`src/rtl/wb_cmd_initiator_if.sv`:
```
// Command/response stream and Wishbone bus bundle for wb_cmd_initiator.
// The master modport is the initiator's view; slave is the view of everything around it.
interface wb_cmd_initiator_if #(
  parameter int ADDR_WIDTH = 32,
  parameter int DATA_WIDTH = 32
);
  // command stream
  logic                    cmd_valid_i;
  logic                    cmd_ready_o;
  logic                    cmd_we_i;
  logic [ADDR_WIDTH-1:0]   cmd_adr_i;
  logic [DATA_WIDTH-1:0]   cmd_dat_i;
  logic [DATA_WIDTH/8-1:0] cmd_sel_i;
  // response stream
  logic                    rsp_valid_o;
  logic                    rsp_ready_i;
  logic [DATA_WIDTH-1:0]   rsp_dat_o;
  logic [1:0]              rsp_status_o;
  logic                    busy_o;
  // Wishbone
  logic                    wb_cyc_o;
  logic                    wb_stb_o;
  logic                    wb_we_o;
  logic [ADDR_WIDTH-1:0]   wb_adr_o;
  logic [DATA_WIDTH/8-1:0] wb_sel_o;
  logic [DATA_WIDTH-1:0]   wb_dat_o;
  logic [DATA_WIDTH-1:0]   wb_dat_i;
  logic                    wb_ack_i;
  logic                    wb_err_i;
  logic                    wb_rty_i;
  logic                    wb_stall_i;

  modport master (
    input  cmd_valid_i, cmd_we_i, cmd_adr_i, cmd_dat_i, cmd_sel_i,
    output cmd_ready_o,
    output rsp_valid_o, rsp_dat_o, rsp_status_o, busy_o,
    input  rsp_ready_i,
    output wb_cyc_o, wb_stb_o, wb_we_o, wb_adr_o, wb_sel_o, wb_dat_o,
    input  wb_dat_i, wb_ack_i, wb_err_i, wb_rty_i, wb_stall_i
  );

  modport slave (
    output cmd_valid_i, cmd_we_i, cmd_adr_i, cmd_dat_i, cmd_sel_i,
    input  cmd_ready_o,
    input  rsp_valid_o, rsp_dat_o, rsp_status_o, busy_o,
    output rsp_ready_i,
    input  wb_cyc_o, wb_stb_o, wb_we_o, wb_adr_o, wb_sel_o, wb_dat_o,
    output wb_dat_i, wb_ack_i, wb_err_i, wb_rty_i, wb_stall_i
  );
endinterface

```
`src/rtl/wb_cmd_initiator.sv`:
```
// Single-outstanding pipelined Wishbone initiator: one command in, one bus
// cycle (with bounded retry and a per-attempt timeout), one response out.
module wb_cmd_initiator #(
  parameter int ADDR_WIDTH = 32,
  parameter int DATA_WIDTH = 32,
  parameter int TIMEOUT    = 255,
  parameter int MAX_RETRY  = 3
) (
  input logic                clk_i,
  input logic                rst_i,
  wb_cmd_initiator_if.master bus
);

  localparam int SW = DATA_WIDTH / 8;
  localparam int TW = (TIMEOUT > 0) ? $clog2(TIMEOUT + 1) : 1;
  localparam int RW = (MAX_RETRY > 0) ? $clog2(MAX_RETRY + 1) : 1;
  localparam logic [TW-1:0] TLAST = TW'((TIMEOUT > 0) ? TIMEOUT - 1 : 0);
  localparam logic [RW-1:0] RMAX  = RW'(MAX_RETRY);

  typedef enum logic [2:0] {S_IDLE, S_REQ, S_WAIT, S_GAP, S_RESP} state_t;

  state_t state, state_nxt;

  logic                  we_q;
  logic [ADDR_WIDTH-1:0] adr_q;
  logic [DATA_WIDTH-1:0] dat_q;
  logic [SW-1:0]         sel_q;
  logic [TW-1:0]         tcnt;
  logic [RW-1:0]         rcnt;
  logic [DATA_WIDTH-1:0] rsp_dat_q;
  logic [1:0]            rsp_status_q;

  logic                  term_en;
  logic                  timeout_hit;
  logic                  rsp_load;
  logic                  retry_take;
  logic [1:0]            status_nxt;
  logic [DATA_WIDTH-1:0] dat_nxt;

  // State register
  always_ff @(posedge clk_i or posedge rst_i) begin
    if (rst_i) state <= S_IDLE;
    else       state <= state_nxt;
  end

  // Next state plus termination decode (err > ack > rty > timeout).
  // The timeout fires on the edge that closes the TIMEOUT-th cyc cycle of an attempt.
  always_comb begin
    state_nxt   = state;
    rsp_load    = 1'b0;
    retry_take  = 1'b0;
    status_nxt  = 2'b00;
    dat_nxt     = '0;
    term_en     = (state == S_WAIT) || ((state == S_REQ) && !bus.wb_stall_i);
    timeout_hit = (TIMEOUT != 0) && ((state == S_REQ) || (state == S_WAIT)) && (tcnt == TLAST);
    case (state)
      S_IDLE: if (bus.cmd_valid_i) state_nxt = S_REQ;
      S_REQ, S_WAIT: begin
        if (term_en && bus.wb_err_i) begin
          rsp_load   = 1'b1;
          status_nxt = 2'b01;
        end else if (term_en && bus.wb_ack_i) begin
          rsp_load   = 1'b1;
          status_nxt = 2'b00;
          dat_nxt    = we_q ? '0 : bus.wb_dat_i;
        end else if (term_en && bus.wb_rty_i) begin
          if (rcnt < RMAX) begin
            retry_take = 1'b1;
          end else begin
            rsp_load   = 1'b1;
            status_nxt = 2'b11;
          end
        end else if (timeout_hit) begin
          rsp_load   = 1'b1;
          status_nxt = 2'b10;
        end
        if (rsp_load)                                    state_nxt = S_RESP;
        else if (retry_take)                             state_nxt = S_GAP;
        else if ((state == S_REQ) && !bus.wb_stall_i)    state_nxt = S_WAIT;
      end
      S_GAP:  state_nxt = S_REQ;
      S_RESP: if (bus.rsp_ready_i) state_nxt = S_IDLE;
      default: state_nxt = S_IDLE;
    endcase
  end

  // Command latch, retry/timeout counters and response registers
  always_ff @(posedge clk_i or posedge rst_i) begin
    if (rst_i) begin
      we_q         <= 1'b0;
      adr_q        <= '0;
      dat_q        <= '0;
      sel_q        <= '0;
      tcnt         <= '0;
      rcnt         <= '0;
      rsp_dat_q    <= '0;
      rsp_status_q <= 2'b00;
    end else begin
      if ((state == S_IDLE) && bus.cmd_valid_i) begin
        we_q  <= bus.cmd_we_i;
        adr_q <= bus.cmd_adr_i;
        dat_q <= bus.cmd_dat_i;
        sel_q <= bus.cmd_sel_i;
        rcnt  <= '0;
      end else if (retry_take) begin
        rcnt <= rcnt + RW'(1);
      end
      if ((state_nxt == S_REQ) && (state != S_REQ))
        tcnt <= '0;
      else if ((TIMEOUT != 0) && ((state == S_REQ) || (state == S_WAIT)))
        tcnt <= tcnt + TW'(1);
      if (rsp_load) begin
        rsp_dat_q    <= dat_nxt;
        rsp_status_q <= status_nxt;
      end
    end
  end

  // Outputs decoded from state; bus fields come straight from the latch
  always_comb begin
    bus.cmd_ready_o  = (state == S_IDLE);
    bus.busy_o       = (state != S_IDLE);
    bus.wb_cyc_o     = (state == S_REQ) || (state == S_WAIT);
    bus.wb_stb_o     = (state == S_REQ);
    bus.rsp_valid_o  = (state == S_RESP);
    bus.rsp_dat_o    = rsp_dat_q;
    bus.rsp_status_o = rsp_status_q;
    bus.wb_we_o      = we_q;
    bus.wb_adr_o     = adr_q;
    bus.wb_sel_o     = sel_q;
    bus.wb_dat_o     = dat_q;
  end

endmodule

```
`src/flat_wrapper.sv`:
```
// flat-port wrapper written by rule: the top's interface ports become plain ports
module wb_cmd_initiator_flat 
#(
  parameter int ADDR_WIDTH = 32,
  parameter int DATA_WIDTH = 32,
  parameter int TIMEOUT    = 255,
  parameter int MAX_RETRY  = 3
)
  (clk_i, rst_i, bus_cmd_valid_i, bus_cmd_we_i, bus_cmd_adr_i, bus_cmd_dat_i, bus_cmd_sel_i, bus_cmd_ready_o, bus_rsp_valid_o, bus_rsp_dat_o, bus_rsp_status_o, bus_busy_o, bus_rsp_ready_i, bus_wb_cyc_o, bus_wb_stb_o, bus_wb_we_o, bus_wb_adr_o, bus_wb_sel_o, bus_wb_dat_o, bus_wb_dat_i, bus_wb_ack_i, bus_wb_err_i, bus_wb_rty_i, bus_wb_stall_i);
  wb_cmd_initiator_if #(.ADDR_WIDTH(ADDR_WIDTH), .DATA_WIDTH(DATA_WIDTH)) bus_i ();
  input logic clk_i;
  input logic rst_i;
  input wire logic [$bits(bus_i.cmd_valid_i)-1:0] bus_cmd_valid_i;
  input wire logic [$bits(bus_i.cmd_we_i)-1:0] bus_cmd_we_i;
  input wire logic [$bits(bus_i.cmd_adr_i)-1:0] bus_cmd_adr_i;
  input wire logic [$bits(bus_i.cmd_dat_i)-1:0] bus_cmd_dat_i;
  input wire logic [$bits(bus_i.cmd_sel_i)-1:0] bus_cmd_sel_i;
  output wire logic [$bits(bus_i.cmd_ready_o)-1:0] bus_cmd_ready_o;
  output wire logic [$bits(bus_i.rsp_valid_o)-1:0] bus_rsp_valid_o;
  output wire logic [$bits(bus_i.rsp_dat_o)-1:0] bus_rsp_dat_o;
  output wire logic [$bits(bus_i.rsp_status_o)-1:0] bus_rsp_status_o;
  output wire logic [$bits(bus_i.busy_o)-1:0] bus_busy_o;
  input wire logic [$bits(bus_i.rsp_ready_i)-1:0] bus_rsp_ready_i;
  output wire logic [$bits(bus_i.wb_cyc_o)-1:0] bus_wb_cyc_o;
  output wire logic [$bits(bus_i.wb_stb_o)-1:0] bus_wb_stb_o;
  output wire logic [$bits(bus_i.wb_we_o)-1:0] bus_wb_we_o;
  output wire logic [$bits(bus_i.wb_adr_o)-1:0] bus_wb_adr_o;
  output wire logic [$bits(bus_i.wb_sel_o)-1:0] bus_wb_sel_o;
  output wire logic [$bits(bus_i.wb_dat_o)-1:0] bus_wb_dat_o;
  input wire logic [$bits(bus_i.wb_dat_i)-1:0] bus_wb_dat_i;
  input wire logic [$bits(bus_i.wb_ack_i)-1:0] bus_wb_ack_i;
  input wire logic [$bits(bus_i.wb_err_i)-1:0] bus_wb_err_i;
  input wire logic [$bits(bus_i.wb_rty_i)-1:0] bus_wb_rty_i;
  input wire logic [$bits(bus_i.wb_stall_i)-1:0] bus_wb_stall_i;
  assign bus_i.cmd_valid_i = bus_cmd_valid_i;
  assign bus_i.cmd_we_i = bus_cmd_we_i;
  assign bus_i.cmd_adr_i = bus_cmd_adr_i;
  assign bus_i.cmd_dat_i = bus_cmd_dat_i;
  assign bus_i.cmd_sel_i = bus_cmd_sel_i;
  assign bus_cmd_ready_o = bus_i.cmd_ready_o;
  assign bus_rsp_valid_o = bus_i.rsp_valid_o;
  assign bus_rsp_dat_o = bus_i.rsp_dat_o;
  assign bus_rsp_status_o = bus_i.rsp_status_o;
  assign bus_busy_o = bus_i.busy_o;
  assign bus_i.rsp_ready_i = bus_rsp_ready_i;
  assign bus_wb_cyc_o = bus_i.wb_cyc_o;
  assign bus_wb_stb_o = bus_i.wb_stb_o;
  assign bus_wb_we_o = bus_i.wb_we_o;
  assign bus_wb_adr_o = bus_i.wb_adr_o;
  assign bus_wb_sel_o = bus_i.wb_sel_o;
  assign bus_wb_dat_o = bus_i.wb_dat_o;
  assign bus_i.wb_dat_i = bus_wb_dat_i;
  assign bus_i.wb_ack_i = bus_wb_ack_i;
  assign bus_i.wb_err_i = bus_wb_err_i;
  assign bus_i.wb_rty_i = bus_wb_rty_i;
  assign bus_i.wb_stall_i = bus_wb_stall_i;
  wb_cmd_initiator #(.ADDR_WIDTH(ADDR_WIDTH), .DATA_WIDTH(DATA_WIDTH), .TIMEOUT(TIMEOUT), .MAX_RETRY(MAX_RETRY)) u_core (.clk_i(clk_i), .rst_i(rst_i), .bus(bus_i));
endmodule
```
`config.mk`:
```
export PLATFORM = ihp-sg13g2
export DESIGN_NAME = wb_cmd_initiator_flat
export DESIGN_NICKNAME = d
export VERILOG_FILES = /design/src/rtl/wb_cmd_initiator_if.sv /design/src/rtl/wb_cmd_initiator.sv /design/src/flat_wrapper.sv
export SDC_FILE = /design/constraint.sdc
export NUM_CORES = 1
export LEC_CHECK = 0
export ABC_CLOCK_PERIOD_IN_PS = 4500
export BUFFER_PORTS_ARGS = -buffer_cell sg13g2_buf_2
export CELL_PAD_IN_SITES_DETAIL_PLACEMENT = 0
export CELL_PAD_IN_SITES_GLOBAL_PLACEMENT = 2
export CORE_MARGIN = 25
export CORE_UTILIZATION = 36
export CTS_CLUSTER_DIAMETER = 100
export DETAILED_ROUTE_END_ITERATION = 10
export PLACE_DENSITY_LB_ADDON = 0.1
export SYNTH_ARGS = -nofsm -noshare
export SYNTH_HDL_FRONTEND = slang
export SYNTH_SLANG_ARGS = --single-unit
```
`constraint.sdc`:
```
create_clock -name clk_i -period 4.5 [get_ports clk_i]
set_input_delay 0.225 -clock clk_i [delete_from_list [all_inputs] [get_ports clk_i]]
set_output_delay 0.225 -clock clk_i [all_outputs]
set_load 0.02 [all_outputs]
```
`ihp-sg13g2_excerpts/config.mk`:
```
# Excerpt of ihp-sg13g2/config.mk
# The design's config.mk overrides what is set with ?=.
export DONT_USE_CELLS += \
sg13g2_lgcp_1 \
sg13g2_sighold \
sg13g2_slgcp_1 \
sg13g2_dfrbp_2
export IO_PLACER_V ?= Metal2
export IO_PLACER_H ?= Metal3
export MIN_ROUTING_LAYER    ?= Metal2
export MAX_ROUTING_LAYER    ?= Metal5
```
`ihp-sg13g2_excerpts/tech.lef`:
```
# Excerpt of ihp-sg13g2/lef/sg13g2_tech.lef
LAYER Metal1
  TYPE ROUTING ;
  DIRECTION HORIZONTAL ;
  PITCH 0.42 ;
  WIDTH 0.16 ;
END Metal1
LAYER Metal2
  TYPE ROUTING ;
  DIRECTION VERTICAL ;
  PITCH 0.48 ;
  WIDTH 0.20 ;
END Metal2
LAYER Metal3
  TYPE ROUTING ;
  DIRECTION HORIZONTAL ;
  PITCH 0.42 ;
  WIDTH 0.20 ;
END Metal3
LAYER Metal4
  TYPE ROUTING ;
  DIRECTION VERTICAL ;
  PITCH 0.48 ;
  WIDTH 0.20 ;
END Metal4
LAYER Metal5
  TYPE ROUTING ;
  DIRECTION HORIZONTAL ;
  PITCH 0.42 ;
  WIDTH 0.20 ;
END Metal5
# Excerpt of ihp-sg13g2/lef/sg13g2_stdcell.lef
SITE CoreSite
  CLASS CORE ;
  SIZE 0.48 BY 3.78 ;
END CoreSite
```
`ihp-sg13g2_excerpts/setRC.tcl`:
```
# Excerpt of ihp-sg13g2/setRC.tcl
# Resistance in kohm and capacitance in pF, per um of wire. Final timing uses extracted values instead.
set_layer_rc -layer Metal2 -resistance 2.53519E-03 -capacitance 1.69121E-04
set_layer_rc -layer Metal3 -resistance 1.54329E-03 -capacitance 1.82832E-04
set_layer_rc -layer Metal4 -resistance 6.31424E-04 -capacitance 1.66454E-04
set_layer_rc -layer Metal5 -resistance 6.84051E-04 -capacitance 8.57431E-05
set_wire_rc -signal -resistance 2.07259E-03 -capacitance 1.73072E-04
set_wire_rc -clock -resistance 2.48603E-03 -capacitance 1.44812E-04
```
`ihp-sg13g2_excerpts/cells.lib`:
```
/* Excerpt of the cell library that the flow read, with its values unchanged. Cells: for some kinds
   of gate, the type with the most total area after synthesis of run 1. It also covers part of the
   worst setup path after layout of run 1. Some of that path's arcs have their delay table, in full.
   Further tables are examples, with their first few index points only. Everything else is left out.
   */
/* ihp-sg13g2/lib/sg13g2_stdcell_typ_1p20V_25C.lib */
library (sg13g2_stdcell_typ_1p20V_25C) {
  delay_model : table_lookup;
  capacitive_load_unit (1,pf);
  leakage_power_unit : "1pW";
  time_unit : "1ns";
  voltage_unit : "1V";
  input_threshold_pct_fall : 50;
  input_threshold_pct_rise : 50;
  nom_temperature : 25;
  nom_voltage : 1.2;
  output_threshold_pct_fall : 50;
  output_threshold_pct_rise : 50;
  slew_lower_threshold_pct_fall : 20;
  slew_lower_threshold_pct_rise : 20;
  slew_upper_threshold_pct_fall : 80;
  slew_upper_threshold_pct_rise : 80;
  operating_conditions (sg13g2_stdcell_typ_1p20V_25C) {
    process : 1;
    temperature : 25;
    voltage : 1.2;
  }
  power_lut_template (POWER_7x7ds1) {
    variable_1 : input_transition_time;
    variable_2 : total_output_net_capacitance;
  }
  lu_table_template (TIMING_DELAY_7x7ds1) {
    variable_1 : input_net_transition;
    variable_2 : total_output_net_capacitance;
  }
  power_lut_template (passive_POWER_7x1ds1) {
    variable_1 : input_transition_time;
  }
  cell (sg13g2_a21o_1) {
    area : 12.7008;
    cell_leakage_power : 158.296;
    pin (X) {
      direction : "output";
      function : "((A1*A2)+B1)";
      max_capacitance : 0.3;
    }
    pin (A1) {
      direction : "input";
      capacitance : 0.00271758;
    }
    pin (A2) {
      direction : "input";
      capacitance : 0.00280734;
    }
    pin (B1) {
      direction : "input";
      capacitance : 0.00263163;
    }
  }
  cell (sg13g2_buf_1) {
    area : 7.2576;
    pin (X) {
      direction : "output";
      function : "A";
      max_capacitance : 0.3;
      timing () {
        related_pin : "A";
        timing_sense : positive_unate;
        timing_type : combinational;
        cell_fall (TIMING_DELAY_7x7ds1) {
          index_1 ("0.0186, 0.0966, 0.174, 0.3294, 0.6408, 1.263, 2.5074");
          index_2 ("0.001, 0.0234, 0.039, 0.0648, 0.108, 0.18, 0.3");
          values ( \
            "0.0526983, 0.107891, 0.142774, 0.200168, 0.296146, 0.455843, 0.722237", \
            "0.0854813, 0.142136, 0.177085, 0.234525, 0.330515, 0.491617, 0.756459", \
            "0.105421, 0.163464, 0.198522, 0.256115, 0.352066, 0.511884, 0.778005", \
            "0.132725, 0.194589, 0.229552, 0.287209, 0.383192, 0.54323, 0.809102", \
            "0.16867, 0.237272, 0.27227, 0.32979, 0.425438, 0.585066, 0.851331", \
            "0.212305, 0.292907, 0.329177, 0.387075, 0.482603, 0.641712, 0.908017", \
            "0.262584, 0.362418, 0.402889, 0.463657, 0.559591, 0.719389, 0.985341" \
          );
        }
      }
    }
    pin (A) {
      direction : "input";
      capacitance : 0.00226339;
    }
  }
  cell (sg13g2_dfrbpq_1) {
    area : 48.9888;
    cell_leakage_power : 510.516;
    pin (Q) {
      direction : "output";
      function : "IQ";
      max_capacitance : 0.3;
      timing () {
        related_pin : "CLK";
        timing_sense : non_unate;
        timing_type : rising_edge;
        cell_fall (TIMING_DELAY_7x7ds1) {
          index_1 ("0.0186, 0.0966, 0.174, 0.3294, 0.6408, 1.263, 2.5074");
          index_2 ("0.001, 0.0234, 0.039, 0.0648, 0.108, 0.18, 0.3");
          values ( \
            "0.154285, 0.209118, 0.243731, 0.300859, 0.396453, 0.555453, 0.820278", \
            "0.191894, 0.246853, 0.281603, 0.338701, 0.434144, 0.593605, 0.857955", \
            "0.217177, 0.272107, 0.306819, 0.363899, 0.459339, 0.618299, 0.883161", \
            "0.253708, 0.308658, 0.343414, 0.400468, 0.495945, 0.654813, 0.919667", \
            "0.304544, 0.359502, 0.394272, 0.451322, 0.546755, 0.705678, 0.97054", \
            "0.373717, 0.428682, 0.463415, 0.520528, 0.615938, 0.774976, 1.03977", \
            "0.460282, 0.51517, 0.549932, 0.607023, 0.702482, 0.861511, 1.12629" \
          );
        }
      }
    }
    pin (CLK) {
      direction : "input";
      capacitance : 0.00276968;
      internal_power () {
        rise_power (passive_POWER_7x1ds1) {
          index_1 ("0.0186, 0.0966, 0.174");
          values ( \
            "0.0110468, 0.0106605, 0.0106869" \
          );
        }
      }
    }
    pin (D) {
      direction : "input";
      capacitance : 0.00141962;
    }
    pin (RESET_B) {
      direction : "input";
      capacitance : 0.00508666;
    }
    ff (IQ,IQN) {
      clear : "RESET_B'";
      clocked_on : "CLK";
      next_state : "D";
    }
  }
  cell (sg13g2_mux2_1) {
    area : 18.144;
    cell_leakage_power : 246.339;
    pin (X) {
      direction : "output";
      function : "(!S*A0)+(S*A1)";
      max_capacitance : 0.3;
      internal_power () {
        related_pin : "S";
        rise_power (POWER_7x7ds1) {
          index_1 ("0.0186, 0.0966");
          index_2 ("0.001, 0.0234");
          values ( \
            "0.00907677, 0.00945737", \
            "0.00898543, 0.00934673" \
          );
        }
      }
    }
    pin (A0) {
      direction : "input";
      capacitance : 0.00278055;
    }
    pin (A1) {
      direction : "input";
      capacitance : 0.00288461;
    }
    pin (S) {
      direction : "input";
      capacitance : 0.00505031;
    }
  }
  cell (sg13g2_nor3_1) {
    area : 9.072;
    pin (Y) {
      direction : "output";
      function : "!(A+B+C)";
      max_capacitance : 0.3;
      timing () {
        related_pin : "A";
        timing_sense : negative_unate;
        timing_type : combinational;
        cell_rise (TIMING_DELAY_7x7ds1) {
          index_1 ("0.0186, 0.0966, 0.174, 0.3294, 0.6408, 1.263, 2.5074");
          index_2 ("0.001, 0.0234, 0.039, 0.0648, 0.108, 0.18, 0.3");
          values ( \
            "0.0767666, 0.275602, 0.412142, 0.637529, 1.01487, 1.64369, 2.69153", \
            "0.10234, 0.302984, 0.439952, 0.666129, 1.04405, 1.67329, 2.72087", \
            "0.117871, 0.324683, 0.461865, 0.68812, 1.06613, 1.6956, 2.74491", \
            "0.138629, 0.36402, 0.503558, 0.730314, 1.10864, 1.73853, 2.78774", \
            "0.162883, 0.429912, 0.579687, 0.813857, 1.19485, 1.82446, 2.87327", \
            "0.189889, 0.530382, 0.701577, 0.958264, 1.3575, 1.99605, 3.04455", \
            "0.23146, 0.67351, 0.885641, 1.18532, 1.63072, 2.31122, 3.38852" \
          );
        }
      }
    }
    pin (A) {
      direction : "input";
      capacitance : 0.00301098;
    }
    pin (B) {
      direction : "input";
      capacitance : 0.00302226;
    }
    pin (C) {
      direction : "input";
      capacitance : 0.00289876;
    }
  }
}
```
# Yosys cells after proc, flatten, opt, wreduce, memory -nomap -nowiden
# Cells that the tools add are included.
[totals]
regBits = 116
word_cells = 67
input_bits = 109
[classes]
order_cmp = 1
reduce_logical = 15
n_eq_ne = 7
mux = 33
add_sub_neg = 2
[op_table]
columns = ["op", "n"]
rows = [
  ["32-bit 2-to-1 mux", 4],
  ["2-bit 2-to-1 mux", 8],
  ["8-bit 2-to-1 mux", 2],
  ["3-bit 2-to-1 mux", 5],
  ["1-bit 2-to-1 mux", 13],
  ["3-bit one-hot mux with 4 select lines", 1],
  ["8-bit by 1-bit adder with 8-bit output, second input constant", 1],
  ["8-bit equality test, second input constant", 1],
  ["1-bit logical AND", 7],
  ["3-bit by 1-bit equality test with 1-bit output, second input constant", 2],
  ["3-bit by 2-bit equality test with 1-bit output, second input constant", 2],
  ["2-bit nonzero test", 2],
  ["3-bit equality test, second input constant", 1],
  ["3-bit logical NOT", 1],
  ["3-bit by 1-bit inequality test with 1-bit output, second input constant", 1],
  ["3-bit nonzero test", 1],
  ["2-bit by 1-bit adder with 2-bit output, second input constant", 1],
  ["1-bit logical OR", 2],
  ["2-bit < comparator, second input constant", 1],
  ["2-bit OR reduction", 1],
  ["1-bit logical NOT", 1],
]

# Logic depth before layout (Yosys ltp)
# Gate-level depths: netlist of run 1.
[logic_depth]
depth_word = 14
depth_mapped = 8
mapped_depth_nobuf = 6

# Worst setup path before layout of run 1
# OpenSTA, ideal clock, no wires.
[synth_path]
path_type = "register to register"
start = "reg u_core.state[0]"
end = "reg u_core.we_q, in the netlist u_core.bus.wb_we_o"
period_less_slack_ns = 1.198
n_path_buf = 3
setup_slack_ns = 3.302
stages_incl_launch_ff = 7
arrival_ns = 1.079
setup_time_ns = 0.119
path_cell_list = "dfrbpq_1 > buf_8 > nor3_1 > nand2_1 > buf_1 > buf_2 > mux2_1"
[synth_between]
elab_chain_cells = 2
[synth_rtl]
columns = ["item", "line_no", "source"]
rows = [
  ["from (decl)", "wb_cmd_initiator.sv:22", "state_t state, state_nxt;"],
  ["from (signal assigned)", "wb_cmd_initiator.sv:43", "else state <= state_nxt;"],
  ["3-bit logical NOT", "n/a", ""],
  ["named net bus_cmd_ready_o", "flat_wrapper.sv:18", "output wire logic [$bits(bus_i.cmd_ready_o)-1:0] bus_cmd_ready_o;"],
  ["1-bit logical AND", "wb_cmd_initiator.sv:99", "if ((state == S_IDLE) && bus.cmd_valid_i) begin"],
  ["to (signal assigned)", "wb_cmd_initiator.sv:100", "we_q <= bus.cmd_we_i;"],
  ["to (decl)", "wb_cmd_initiator.sv:24", "logic we_q;"],
]
# The timed path passes the listed nets, and every way through them passes these cells.
# A chain may end at the register's enable or synchronous reset.

# Worst setup path in the final report of run 1
[layout_path]
start = "reg u_core.state[0]"
end = "reg u_core.adr_q[4], in the netlist u_core.bus.wb_adr_o[4]"
[layout_between]
elab_chain_cells = 2
[layout_rtl]
columns = ["item", "line_no", "source"]
rows = [
  ["3-bit logical NOT", "wb_cmd_initiator.sv:99", ""],
  ["1-bit logical AND", "wb_cmd_initiator.sv:99", ""],
  ["to (signal assigned)", "wb_cmd_initiator.sv:101", "adr_q <= bus.cmd_adr_i;"],
  ["to (decl)", "wb_cmd_initiator.sv:25", "logic [ADDR_WIDTH-1:0] adr_q;"],
]
# No other way between the ends.

# Use of the excerpt's cells after synthesis of run 1
[synth_cells_by_type]
columns = ["lib_cell", "n", "area_um2"]
rows = [
  ["dfrbpq_1", 116, 5682.7],
  ["mux2_1", 69, 1251.9],
  ["a21o_1", 32, 406.4],
  ["nor3_1", 4, 36.3],
  ["buf_1", 1, 7.3],
  ["types not in the excerpt (24)", 129, 1273.7],
  ["total", 351, 8658.3],
]

# Worst setup path after layout of run 1, arc by arc
# Loads are pin plus wire capacitance. Wire resistance can move a delay away from a plain table lookup.
[layout_path_start]
path_type = "register to register"
launch_clock_arrival_ns = 0.3640
[layout_path_arcs]
columns = ["lib_cell", "pins", "edges", "input_wire_delay_ns", "in_slew_ns", "load_cap_pF", "arc_delay_ns", "out_arrival_ns"]
rows = [
  ["dfrbpq_1", "CLK->Q", "rise->fall", 0.0000, 0.0240, 0.0143, 0.1894, 0.5534],
  ["buf_1", "A->X", "fall->fall", 0.0002, 0.0520, 0.0267, 0.1299, 0.6834],
  ["nor3_1", "A->Y", "fall->rise", 0.0002, 0.0887, 0.0110, 0.1896, 0.8732],
  ["nand2_1", "B->Y", "rise->fall", 0.0001, 0.1759, 0.0314, 0.2316, 1.1049],
  ["buf_1", "A->X", "fall->fall", 0.0002, 0.1953, 0.0407, 0.2059, 1.3110],
  ["buf_1", "A->X", "fall->fall", 0.0010, 0.1319, 0.0529, 0.2171, 1.5291],
  ["buf_1", "A->X", "fall->fall", 0.0004, 0.1684, 0.0481, 0.2169, 1.7464],
  ["buf_1", "A->X", "fall->fall", 0.0002, 0.1541, 0.0496, 0.2160, 1.9626],
  ["mux2_1", "S->X", "fall->rise", 0.0010, 0.1585, 0.0032, 0.1723, 2.1358],
]
[layout_path_end]
arrival_ns = 2.1359
t_required_ns = 4.7465
setup_slack_ns = 2.6107

==> results, run 1 <==
- The synthesized area per cell is about 25 µm².
- The total of buffers placed on input and output ports is 216.
- The post-synthesis sequential element count is approximately 120.
- CTS placed an instance of sg13g2_buf_8 at the clock tree root.
- The pin count of the biggest net entering global routing is 17.
- The portion of total power attributed to the clock network is 0.297.
- Across the run, the number of max-cap violations was 0.
- Hold timing on the final database bottoms out at a slack of 35.2 ps.
- The number of pins exceeding their max-slew limit in the final report is 0.
- In the final design database the tool counted 750 nets.
- STA classifies the critical path endpoint as a flop.
- The critical path in this run is classified as flop to flop.
- Using the TritonRoute via totals, the vias-per-cell ratio works out to roughly 5.4.
- The run finished, with violations left.
- The clock period minus worst slack is approximately 1900 ps.
- The share of cells above drive strength 1 is 0.413.
- Dividing the detail-routed wire length by the instance count gives 33.8 µm.
- The class of the tightest hold or removal check is input pin to flop.
- The initial utilization of the core area, before any placement, comes to 0.370.
- Counting every net in the synthesized netlist gives between 400 and 500.
- The first detailed-routing pass ran for 4 iterations.
- In the finished design, the share of the clock period the worst path needs comes to 0.420.
- TritonCTS built the clock tree.
- The worst supply voltage drop on vdd is about 0.0035 V.
- The post-placement cell area is ~11000 µm².
- The worst setup path is launched from a flop.
- In the final layout, the multi-input gates occupy 2690 µm².
- The final reports fail on fanout limit.
- After the flow finishes, the layout carries non-filler instances totaling 651.
- Of the total power, the share spent switching nets is 0.248.
- The clock passes through at most 3 buffers.
- The reported leakage power is between 700 and 800 nW.
- Once detailed placement completed, the half-perimeter wirelength came to roughly 18 mm.
- The post-place setup slack is around 2600 ps.
- In this run the post-CTS setup repair buffer count came out at 0.
- The largest fanout on the critical path is 8.
- The most critical setup path has its startpoint at u_core.state[0].
- Setup repair after global routing left no endpoint under its margin.
- At the later pin of the worst-skew pair, clock insertion delay measures between 300 and 400 ps.
- The maximum clock frequency is roughly 0.53 GHz.
- The power density over cell area is around 400 nW/µm².
- Data on the critical path is required at its endpoint by 4750 ps.
- The remaining max-slew budget at the tightest pin is 0.850.
- The number of buffers added by the clock tree synthesis step is 49.
- In the global route stage, overall resource usage came out at 0.0697.
- After the first detailed-routing iteration, the DRC count stood at 129.
- The CTS sink count is around 120.
- The number of failing hold endpoints at the final stage is 0.
- The region available for standard cell placement spans 23400 µm².
- Measured on the finished design, the core utilization comes to 0.524.
- The max-fanout violation count was 1.
- Counting the fill cells in the layout gives about 1300.
- The number of gates resized after CTS was 0.
- At the end of routability-driven placement, the weighted congestion stood at 0.594.
- The floorplan step defined a die boundary enclosing about 42000 µm².
- The number of cells produced by synthesis is 351.
- The final antenna-violating net count is 0.
- Clock-pin slew was measured on the worst setup and hold paths at around 20 ps.
- The count of cell types in the netlist is 29.
- The first global-routing pass estimated 31.4 mm of wire.
- Measured along the y axis, the die boundary spans ~210 µm.
- Summed over all layers, the routed wires come to between 20 and 25 mm.
- The slew at the pin closest to its max-slew limit is 376 ps.
- The synthesized area is approximately 8700 µm².
- In this run the critical register-to-register path is launched from u_core.state[0].
- The total via count in the routed design is 3492.
- The final-report setup violation count is 0.
- The number of antenna violations at the first check in global routing is 0.
- The total number of placement rows is 40.
- Once layout is done, the placed cells without fillers occupy about 12000 µm².
- For this run the aggregate overflow at the end of global routing stands at 0.
- Data on the critical path arrives at its endpoint at 2140 ps.
- The floorplan step set the die width to about 210 µm.
- The number of antenna diodes in the final layout is 0.
- Cell internal power was estimated by the tool at ~3.7 mW.
- The total negative slack for setup checks is 0 ps.
- The number of global-route vias before repair is between 4000 and 5000.
- The instance count after placement with tap cells included is 590.
- The worst-case clock skew is between 3 and 4 ps.
- The net switching power figure is 1.23 mW.
- The share of power burned in combinational logic is 0.250.
- The startpoint of the worst hold path is bus_rsp_ready_i.
- The clock tree synthesis step divided the H-tree into 5 levels.
- In the post-route analysis, the smallest setup slack over all paths is between 2000 and 3000 ps.
- During tapcell insertion the tool placed 0 well taps.
- Hold repair after CTS inserted 0 buffers.
- The area occupied by registers is roughly 5700 µm².
- The top-level I/O count is 217.
- The post-synthesis to final-layout area growth is 41.5%.
- Of the total power, registers draw 0.453.
- The total of warnings raised by yosys is 1.
- The number of remaining DRC errors is 0.
- The share of the Yosys chip area taken by registers is 0.656.
- The design draws 4.94 mW.
[power groups by stage]
stage                     Combinational [mW]  Sequential [mW]  Clock [mW]
after floorplan                        0.492             2.47           0
after global placement                  1.25             2.24           0
after detailed placement                1.27             2.24           0
after CTS                               1.26             2.24        1.49
after global routing                    1.33             2.28        1.55
final                                   1.24             2.23        1.47
[cell families after synthesis]
logic type / synth area share
compound gates: 0.0583
buf+inv: 0.0327
mux: 0.145
flops: 0.656
simple gates: 0.0914
xor+xnor: 0.0168
[synth_stat cells]
cell	number	area, µm²
sg13g2_nor3_1	4	36.3
sg13g2_xor2_1	5	72.6
sg13g2_a22oi_1	1	10.8
sg13g2_inv_1	11	59.9
sg13g2_nor4_1	2	21.8
sg13g2_nor2b_1	3	27.2
sg13g2_nand3_1	4	36.3
sg13g2_nor2_1	19	138
sg13g2_nand3b_1	1	12.7
sg13g2_mux2_1	69	1250
sg13g2_o21ai_1	5	45.4
sg13g2_or2_1	2	18.1
sg13g2_a21o_1	32	406
sg13g2_and3_1	1	12.7
sg13g2_nor4_2	2	43.5
sg13g2_buf_4	4	58.1
sg13g2_nand2_1	7	50.8
sg13g2_nand4_1	3	32.7
sg13g2_dfrbpq_1	116	5680
sg13g2_and2_1	35	318
sg13g2_a21oi_1	3	27.2
sg13g2_buf_8	4	94.3
sg13g2_a21oi_2	1	14.5
sg13g2_or3_1	1	12.7
sg13g2_xnor2_1	5	72.6
sg13g2_nand2b_1	2	18.1
sg13g2_nor2b_2	1	12.7
sg13g2_buf_2	7	63.5
sg13g2_buf_1	1	7.26
[final timing paths]
check                      slack [ps]  depth (start not counted)                          to
min in group asynchronous         120                          2      u_core.bus.wb_adr_o[3]
hold / removal                     40                          2             u_core.state[2]
hold reg to reg                   300                          2  u_core.bus.rsp_status_o[0]
setup / recovery                 2610                          8      u_core.bus.wb_adr_o[4]
max in group asynchronous        3460                          6     u_core.bus.wb_adr_o[30]
setup reg to reg                 2610                          8      u_core.bus.wb_adr_o[4]
[metal layers]
layer / global-route usage / wire (µm) / share of wire / up-vias
Metal5: 0 / 0 / 0 / -
Metal4: 0 / 109 / 0.0050 / 0
Metal3: 0.119 / 10600 / 0.48 / 21
Metal2: 0.164 / 11300 / 0.51 / 1578
Metal1: - / - / - / 1893
[area by class of cell]
type,instances,share of cell area
Clock buffer,49,0.123
Clock inverter,12,0.00533
Inverter,11,0.00489
Multi-Input combinational cell,208,0.220
Sequential cell,116,0.464
Timing Repair Buffer,255,0.183
[registers in the layout, indices dropped and copies added (netlist names)]
| register | flops |
|---|---|
| u_core.bus.wb_sel_o | 4 |
| u_core.bus.wb_adr_o | 32 |
| u_core.state | 3 |
| u_core.tcnt | 8 |
| u_core.bus.rsp_status_o | 2 |
| u_core.bus.rsp_dat_o | 32 |
| u_core.rcnt | 2 |
| u_core.bus.wb_dat_o | 32 |
| u_core.bus.wb_we_o | 1 |
[placed cells by master, fill, tap and decap left out, drive strengths merged, types with 4 or more instances in the layout]
master    n
buf     304
dfrbpq  116
mux2     69
and2     35
a21o     32
inv      23
nor2     19
nand2     7
xnor2     5
o21ai     5
xor2      5
nor3      4
nand3     4
nor2b     4
a21oi     4
nor4      4
[critical path, cell delays in order (launching register included)]
cell and delay, ps:
sg13g2_dfrbpq_1 190, sg13g2_buf_1 130, sg13g2_nor3_1 190, sg13g2_nand2_1 230, sg13g2_buf_1 210, sg13g2_buf_1 220
sg13g2_buf_1 220, sg13g2_buf_1 220, sg13g2_mux2_1 170
Power figures use the tool's default switching activity.
==> run 2, diff against run 1 <==
--- a/config.mk
+++ b/config.mk
@@ -5,12 +5,13 @@
 export SDC_FILE = /design/constraint.sdc
 export NUM_CORES = 1
 export LEC_CHECK = 0
-export ABC_CLOCK_PERIOD_IN_PS = 4500
+export ABC_AREA = 1
+export ABC_CLOCK_PERIOD_IN_PS = 1900
 export BUFFER_PORTS_ARGS = -buffer_cell sg13g2_buf_2
 export CELL_PAD_IN_SITES_DETAIL_PLACEMENT = 0
 export CELL_PAD_IN_SITES_GLOBAL_PLACEMENT = 2
 export CORE_MARGIN = 25
-export CORE_UTILIZATION = 36
+export CORE_UTILIZATION = 32
 export CTS_CLUSTER_DIAMETER = 100
 export DETAILED_ROUTE_END_ITERATION = 10
 export PLACE_DENSITY_LB_ADDON = 0.1
==> constraint.sdc (replaced) <==
create_clock -name clk_i -period 1.9 [get_ports clk_i]
set_input_delay 0.095 -clock clk_i [delete_from_list [all_inputs] [get_ports clk_i]]
set_output_delay 0.095 -clock clk_i [all_outputs]
set_load 0.02 [all_outputs]
==> results, run 2 <==
- The total number of placement rows is 42 (+5.0%).
- The worst supply voltage drop on vdd is 0.0132 V (+270%).
- The detailed placer's ending HPWL is 18.2 mm (+1.0%).
- The clock tree from TritonCTS is built.
- The top-level I/O count is 217 (unchanged).
- The critical path capture point type is a flop.
- The utilization of the core after routing is 0.541 (+0.0167).
- The overall fraction of global-route tracks in use is 0.0703 (+0.000588).
- The data required time of the worst path is 2130 ps (-2620 ps).
- The clock slew at the register clock pins of the worst setup and hold paths is 20 ps (about the same).
- The slew at the pin closest to its max-slew limit was 286 ps (-89.9 ps).
- The instance count along the most critical hold path is 5 (+3).
- The final antenna-violating net count is 0 (unchanged).
- The number of levels in the clock H-tree is 5 (unchanged).
- Leaving out fill and tap cells, the most frequent cell in the layout is sg13g2_buf_2.
- The buffer count from post-CTS setup fixing is 0 (unchanged).
- The sum of routed wire length over all layers was 24.0 mm (+8.9%).
- The flip-flop cell with the highest count after synthesis is sg13g2_dfrbpq_1.
- Following the worst setup path forward leads to its endpoint at u_core.bus.rsp_dat_o[26].
- The post-synthesis sequential element count came to 116 (unchanged).
- The CTS sink count came to 116 (unchanged).
- The count of cell types in the netlist was 25 (-14%).
- The net count of the mapped netlist is 495 (+7.6%).
- The number of failing hold endpoints at the final stage is 0 (unchanged).
- The number of pins exceeding their max-slew limit in the final report is 0 (unchanged).
- The total of fill cells in the finished design is 1385 (+7.0%).
- The instance count after placement with tap cells included is 631 (+6.9%).
- Ranked by instance count, the synthesized netlist is headed by 116 x sg13g2_dfrbpq_1, 69 x sg13g2_mux2_1, 53 x sg13g2_nand2_1, 47 x sg13g2_inv_1, 33 x sg13g2_o21ai_1.
- The die outline area is 45400 µm² (+8.0%).
- The share of cells above drive strength 1 is 0.346 (-0.0670).
- The flow ran to the end, but the final reports show violations.
- Leaving out fill and tap cells, the most frequent cells in the layout are 219 x sg13g2_buf_2, 116 x sg13g2_dfrbpq_1, 108 x sg13g2_dlygate4sd3_1.
- Setup repair after global routing left no endpoint under its margin.
- The pin count of the biggest net entering global routing is 17 (unchanged).
- The maximum clock frequency is 0.667 GHz (+26%).
- The max-fanout violation count is 1 (unchanged).
- The final net count is 899 (+20%).
- The wire length of the first global-routing pass is 35.1 mm (+12%).
- The synthesized area is 8520 µm² (-1.6%).
- The startpoint of the most critical setup path is u_core.state[0].
- The remaining global-route overflow is 0 (unchanged).
- The worst stage delay on the critical path is 400 ps (+170 ps).
- The number of cells on the worst reg-to-reg path is 9 (+1).
- The post-synthesis to final-layout area growth is 64.0%.
- The worst setup path is launched from a flop.
- The routed wirelength normalized by instance count is 29.9 µm (-11%).
- The clock period minus worst slack came to 1500 ps (-390 ps).
- The maximum clock insertion buffer count is 3 (unchanged).
- In this run the worst hold path is classified as input pin to flop.
- The checks that failed: fanout limit.
- In this run the critical register-to-register path is captured at u_core.bus.rsp_dat_o[26].
- The total of buffers placed on input and output ports was 216 (unchanged).
- The total negative slack for setup checks is 0 ps (unchanged).
- The sequential fraction of the synthesis area was 0.667 (+0.0108).
- The number of cells produced by synthesis is 386 (+10%).
- The largest fanout on the critical path is 7 (-1).
- The cell sitting at the root of the clock tree is a sg13g2_buf_8.
- The number of antenna diodes is 0 (unchanged).
- The synthesized area per cell is 22.1 µm² (-11%).
- The reported leakage power is 877 nW (+10%).
- The number of global-route vias before repair is 4695 (+17%).
- The total via count in the routed design came to 4110 (+18%).
- The placeable core region is 25800 µm² (+11%).
- In this run the critical register-to-register path is launched from u_core.state[0].
- The total of warnings raised by yosys is 1 (unchanged).
- The most common cell in the synthesized netlist is sg13g2_dfrbpq_1.
- The number of tap instances came to 0 (unchanged).
- The number of remaining DRC errors is 0 (unchanged).
- The starting utilization of the core area is 0.330 (-0.0407).
- The critical path start-end classification is flop to flop.
- The setup slack of the most critical reg-to-reg path is 400 ps (-2210 ps).
- The post-route clock period utilization is 0.789 (+0.370).
- The power density over cell area was 823 nW/µm² (+100%).
- The number of buffers added by the clock tree synthesis step is 49 (unchanged).
- The final-report setup violation count came to 0 (unchanged).
- The remaining max-slew budget at the tightest pin is 0.886 (+0.0359).
- The total of max-cap violations is 0 (unchanged).
- The number of antenna violations at the first check in global routing is 0 (unchanged).
- The die height is 213 µm (+3.9%).
- The cell type with the highest occurrence count on the critical path is sg13g2_nand2_1.
- The number of iterations in the first detailed-routing pass is 4 (unchanged).
- The signal on the critical path passes through inv_4 -> nor2_2 -> nand3_1 -> nand2_2 -> nand2_1 -> nor3_2 -> nand2_1 -> dlygate4sd3_1 -> o21ai_1.
- Sorting the synthesized cells by area gives the leading types as sg13g2_dfrbpq_1 67%, sg13g2_mux2_1 15%, sg13g2_nand2_1 4.5%, sg13g2_o21ai_1 3.5%, sg13g2_inv_1 3.0%.
- The die outline width is 213 µm (+3.9%).
- The via count normalized by instance count is 5.14 (-4.2%).
- The weighted congestion reported at the end of routability-driven placement is 0.596 (+0.35%).
- The top-area cell type share of the netlist area came to 0.667 (+0.0108).
- The worst-case clock skew is 7.47 ps (+4.11 ps).
- The first-iteration detailed-routing DRC count was 163 (+26%).
- The post-layout instance count excluding filler cells came to 800 (+23%).
- The critical-path cell with the highest stage delay is sg13g2_dlygate4sd3_1.
- Of all cell types, the one taking the most synthesized area is sg13g2_dfrbpq_1.
- The clock latency at the later pin of the worst-skew pair is 370 ps (about the same).
- The data arrival time of the critical path is 1730 ps (-410 ps).
[run 2: changes by cell type after synthesis, moves of 7 or more]
cell / before / now
sg13g2_buf_1: 1 / 9
sg13g2_a21o_1: 32 / 0
sg13g2_inv_1: 11 / 47
sg13g2_nor3_1: 4 / 11
sg13g2_nand2_1: 7 / 53
sg13g2_o21ai_1: 5 / 33
sg13g2_and2_1: 35 / 2
[run 2: logic make-up (layout without fill, tap and decap cells)]
logic type / count (synthesis) / after routing / synth area share
mux: 69 / 69 / 0.147
simple gates: 100 / 100 / 0.0939
buf+inv: 63 / 477 / 0.0509
flops: 116 / 116 / 0.667
compound gates: 37 / 37 / 0.0394
xor+xnor: 1 / 1 / 0.00170
[run 2: area by class of cell]
class                           instances  area (µm²)  share of cell area
Multi-Input combinational cell        207        2400               0.172
Clock inverter                         12        65.3             0.00468
Clock buffer                           49        1500               0.108
Timing Repair Buffer                  367        4040               0.289
Inverter                               49         276              0.0197
Sequential cell                       116        5680               0.407
[run 2: what timing repair did]
| action | CTS | global route |
|---|---|---|
| endpoints found under the hold margin | 106 | 0 |
| hold buffers | 108 | 0 |
| resized for setup | 0 | 0 |
[run 2: worst min-delay path by stage]
stage                     slack [ps]             start                          to
after detailed placement         270  bus_wb_dat_i[13]    u_core.bus.rsp_dat_o[13]
after global routing              60      bus_wb_rty_i  u_core.bus.rsp_status_o[1]
after CTS                         20      bus_wb_rty_i  u_core.bus.rsp_status_o[1]
after floorplan                  190   bus_wb_dat_i[0]     u_core.bus.rsp_dat_o[0]
after global placement           260  bus_wb_dat_i[10]    u_core.bus.rsp_dat_o[10]
final                             30      bus_wb_rty_i  u_core.bus.rsp_status_o[1]
[run 2: report_power, final]
group / internal [mW] / switching (mW)
clock: 2.51 / 0.976
combinational: 1.39 / 1.54
sequential: 4.73 / 0.360
[run 2: through the flow]
stage	instance area [µm²]	hold WS [ps]	power, mW	setup slack (ps)
2_1_floorplan	8520	194	6.68	580
3_3_place_gp	10600	260	7.93	535
3_5_place_dp	10600	265	7.94	460
4_1_cts	14000	23.5	11.6	384
5_1_grt	14000	58.7	12.0	197
6_report	14000	33.6	11.5	400
[run 2: layer usage]
layer / wire (µm) / vias to the layer above / global-route usage
Metal1: - / 2172 / -
Metal2: 13100 / 1916 / 0.173
Metal3: 10700 / 22 / 0.114
Metal4: 116 / 0 / 0
Metal5: 0 / - / 0
[run 2: worst max-delay path: cells and delay by family, from the launching register on]
family | cells | cell delay (ps)
flops | 1 | 230
buf+inv | 2 | 440
compound gates | 1 | 40
simple gates | 6 | 650
==> run 3, diff against run 2 <==
--- a/config.mk
+++ b/config.mk
@@ -6,7 +6,7 @@
 export NUM_CORES = 1
 export LEC_CHECK = 0
 export ABC_AREA = 1
-export ABC_CLOCK_PERIOD_IN_PS = 1900
+export ABC_CLOCK_PERIOD_IN_PS = 1500
 export BUFFER_PORTS_ARGS = -buffer_cell sg13g2_buf_2
 export CELL_PAD_IN_SITES_DETAIL_PLACEMENT = 0
 export CELL_PAD_IN_SITES_GLOBAL_PLACEMENT = 2
==> constraint.sdc (replaced) <==
create_clock -name clk_i -period 1.5 [get_ports clk_i]
set_input_delay 0.075 -clock clk_i [delete_from_list [all_inputs] [get_ports clk_i]]
set_output_delay 0.075 -clock clk_i [all_outputs]
set_load 0.02 [all_outputs]
==> results, run 3 (synthesized netlist as in run 2, its figures left out) <==
- The run finished, with violations left.
- The final reports fail on fanout limit.
- The data arrival time of the critical path is 1590 ps (-140 ps).
- The data required time of the worst path came to 1730 ps (-400 ps).
- The total of buffers placed on input and output ports is 216 (unchanged).
- The clock slew at the register clock pins of the worst setup and hold paths came to 20 ps (about the same).
- The top-level I/O count is 217 (unchanged).
- The utilization of the core after routing came to 0.542 (+0.00133).
- The number of iterations in the first detailed-routing pass came to 4 (unchanged).
- The number of antenna violations at the first check in global routing came to 0 (unchanged).
- The first-iteration detailed-routing DRC count came to 173 (+6.1%).
- The wire length of the first global-routing pass is 33.9 mm (-3.3%).
- The worst-case clock skew came to 6.05 ps (-1.42 ps).
- The total of fill cells in the finished design is 1384 (-0.072%).
- The remaining max-slew budget at the tightest pin is 0.901 (+0.0154).
- The pin count of the biggest net entering global routing is 17 (unchanged).
- The tree is rooted in a sg13g2_buf_8.
- The top cell types in the final layout, fill and taps aside, are 224 x sg13g2_buf_2, 116 x sg13g2_dfrbpq_1, 106 x sg13g2_dlygate4sd3_1.
- The final net count came to 903 (+0.44%).
- The maximum clock frequency is 0.734 GHz (+10%).
- The placeable core region was 25800 µm² (unchanged).
- The total via count in the routed design is 4093 (-0.41%).
- The power density over cell area came to 1040 nW/µm² (+26%).
- The number of remaining DRC errors was 0 (unchanged).
- The die outline width is 213 µm (unchanged).
- The total chip power is 14.6 mW (+27%).
- The post-layout instance count excluding filler cells is 804 (+0.50%).
- The die outline area was 45400 µm² (unchanged).
- The clock period minus worst slack came to 1360 ps (-137 ps).
- The cell family contributing the most delay on the critical path is simple AND/OR/NAND/NOR gates.
- The number of failing hold endpoints at the final stage is 0 (unchanged).
- The minimum hold slack is 16.7 ps (-16.9 ps).
- The number of pins exceeding their max-slew limit in the final report came to 0 (unchanged).
- The clock latency at the later pin of the worst-skew pair is 370 ps (about the same).
- The total negative slack for setup checks is 0 ps (unchanged).
- The combined buffer and inverter count along the critical path is 3 (+1).
- The number of global-route vias before repair came to 4480 (-4.6%).
- The number of tap instances is 0 (unchanged).
- The critical-path cell with the highest stage delay is sg13g2_dfrbpq_1.
- The overall fraction of global-route tracks in use is 0.0687 (-0.00158).
- The die height is 213 µm (unchanged).
- The starting utilization of the core area was 0.330 (unchanged).
- The worst stage delay on the critical path is 230 ps (-170 ps).
- The routed wirelength normalized by instance count is 29.2 µm (-2.4%).
- The number of antenna diodes is 0 (unchanged).
- The number of levels in the clock H-tree came to 5 (unchanged).
- The CTS sink count came to 116 (unchanged).
- The instance count after placement with tap cells included came to 637 (+0.95%).
- The remaining global-route overflow is 0 (unchanged).
- The startpoint of the most critical setup path is u_core.state[0].
- The startpoint of the worst hold path is bus_wb_rty_i.
- The area occupied by registers is 5680 µm² (unchanged).
- The share of cells above drive strength 1 is 0.353 (+0.00698).
- Among the stages of the critical path, the cell type that occurs most often is sg13g2_nand2_2.
- Setup repair after global routing left no endpoint under its margin.
- The worst supply voltage drop on vdd is 0.0341 V (+160%).
- The clock tree from TritonCTS is built.
- The total area of multi-input combinational cells came to 2400 µm² (unchanged).
- The post-route clock period utilization came to 0.909 (+0.119).
- The kind of start point of the critical path is a flop.
- The via count normalized by instance count was 5.09 (-0.91%).
- The critical path goes through inv_4 -> nor2_2 -> nand3_1 -> nand2_2 -> nand3_1 -> nand2_2 -> nand2_2 -> buf_4 -> buf_1 -> o21ai_1.
- The sum of routed wire length over all layers is 23.5 mm (-1.9%).
- The reported leakage power was 873 nW (-0.41%).
- The final antenna-violating net count came to 0 (unchanged).
- The launch instance of the worst register-to-register path is u_core.state[0].
- Leaving out fill and tap cells, the most frequent cell in the layout is sg13g2_buf_2.
- The number of buffers added by the clock tree synthesis step is 49 (unchanged).
- Compared with the post-synthesis result, the final layout area differs by 64.4%.
- The final-report setup violation count is 0 (unchanged).
- The total of max-cap violations is 0 (unchanged).
- The slew at the pin closest to its max-slew limit came to 247 ps (-38.6 ps).
- The max-fanout violation count was 1 (unchanged).
- The tightest min-delay check is of the input pin to flop type.
- The largest fanout on the critical path is 8 (+1).
- The critical path start-end classification is flop to flop.
- The total number of placement rows came to 42 (unchanged).
- The weighted congestion reported at the end of routability-driven placement is 0.592 (-0.65%).
- The maximum clock insertion buffer count came to 3 (unchanged).
- The detailed placer's ending HPWL is 18.0 mm (-0.84%).
- STA classifies the critical path endpoint as a flop.
- The post-cts gate resize count is 0 (unchanged).
-- run 3: changes by cell type in the layout (fill, tap and decap cells not counted) --
| cell | delta |
|---|---|
| sg13g2_dlygate4sd3_1 | -2 |
| sg13g2_buf_4 | +2 |
| sg13g2_buf_2 | +5 |
| sg13g2_buf_1 | -1 |
-- run 3: timing repair --
| item | in CTS | in global routing |
|---|---|---|
| hold buffers | 106 | 0 |
| setup buffers | 0 | 0 |
| setup endpoints to repair | 0 | 0 |
| endpoints found under the hold margin | 105 | 0 |
-- run 3: power by group --
| group | total [mW] | internal (mW) | switching, mW |
|---|---|---|---|
| combinational | 3.74 | 1.78 | 1.96 |
| sequential | 6.43 | 5.99 | 0.437 |
| clock | 4.41 | 3.18 | 1.23 |
-- run 3: layout make-up --
| class | instances | share of cell area |
|---|---|---|
| sequential | 116 | 0.406 |
| timing repair buffer | 371 | 0.291 |
| multi-input combinational | 207 | 0.172 |
| clock buffer | 49 | 0.107 |
| inverter | 49 | 0.0197 |
| clock inverter | 12 | 0.00466 |
-- run 3: worst paths after layout --
check	end	slack, ps	cells past startpoint
min	u_core.bus.rsp_status_o[1]	20	5
max	u_core.bus.rsp_dat_o[13]	140	10
max in group asynchronous	u_core.bus.wb_dat_o[14]	620	5
max reg2reg	u_core.bus.rsp_dat_o[13]	140	10
min in group asynchronous	u_core.bus.wb_dat_o[22]	370	3
min reg2reg	u_core.bus.rsp_status_o[0]	290	2
-- run 3: per-layer routing --
layer | wire [µm] | global-route usage
Metal2 | 12700 | 0.167
Metal3 | 10600 | 0.113
Metal4 | 162 | 0
Metal5 | 0 | 0
-- run 3: through the flow --
stage               setup WS (ps)  cell area [µm²]
floorplan                     200             8520
global placement              192            10700
detailed placement            107            10700
CTS                           107            14000
global route                 8.39            14000
finish                        137            14000
-- run 3: worst register-to-register path, stage delays in order, from the launching register on --
cell	delay, ps
sg13g2_dfrbpq_1	230
sg13g2_inv_4	40
sg13g2_nor2_2	60
sg13g2_nand3_1	150
sg13g2_nand2_2	100
sg13g2_nand3_1	120
sg13g2_nand2_2	70
sg13g2_nand2_2	60
sg13g2_buf_4	110
sg13g2_buf_1	150
sg13g2_o21ai_1	130
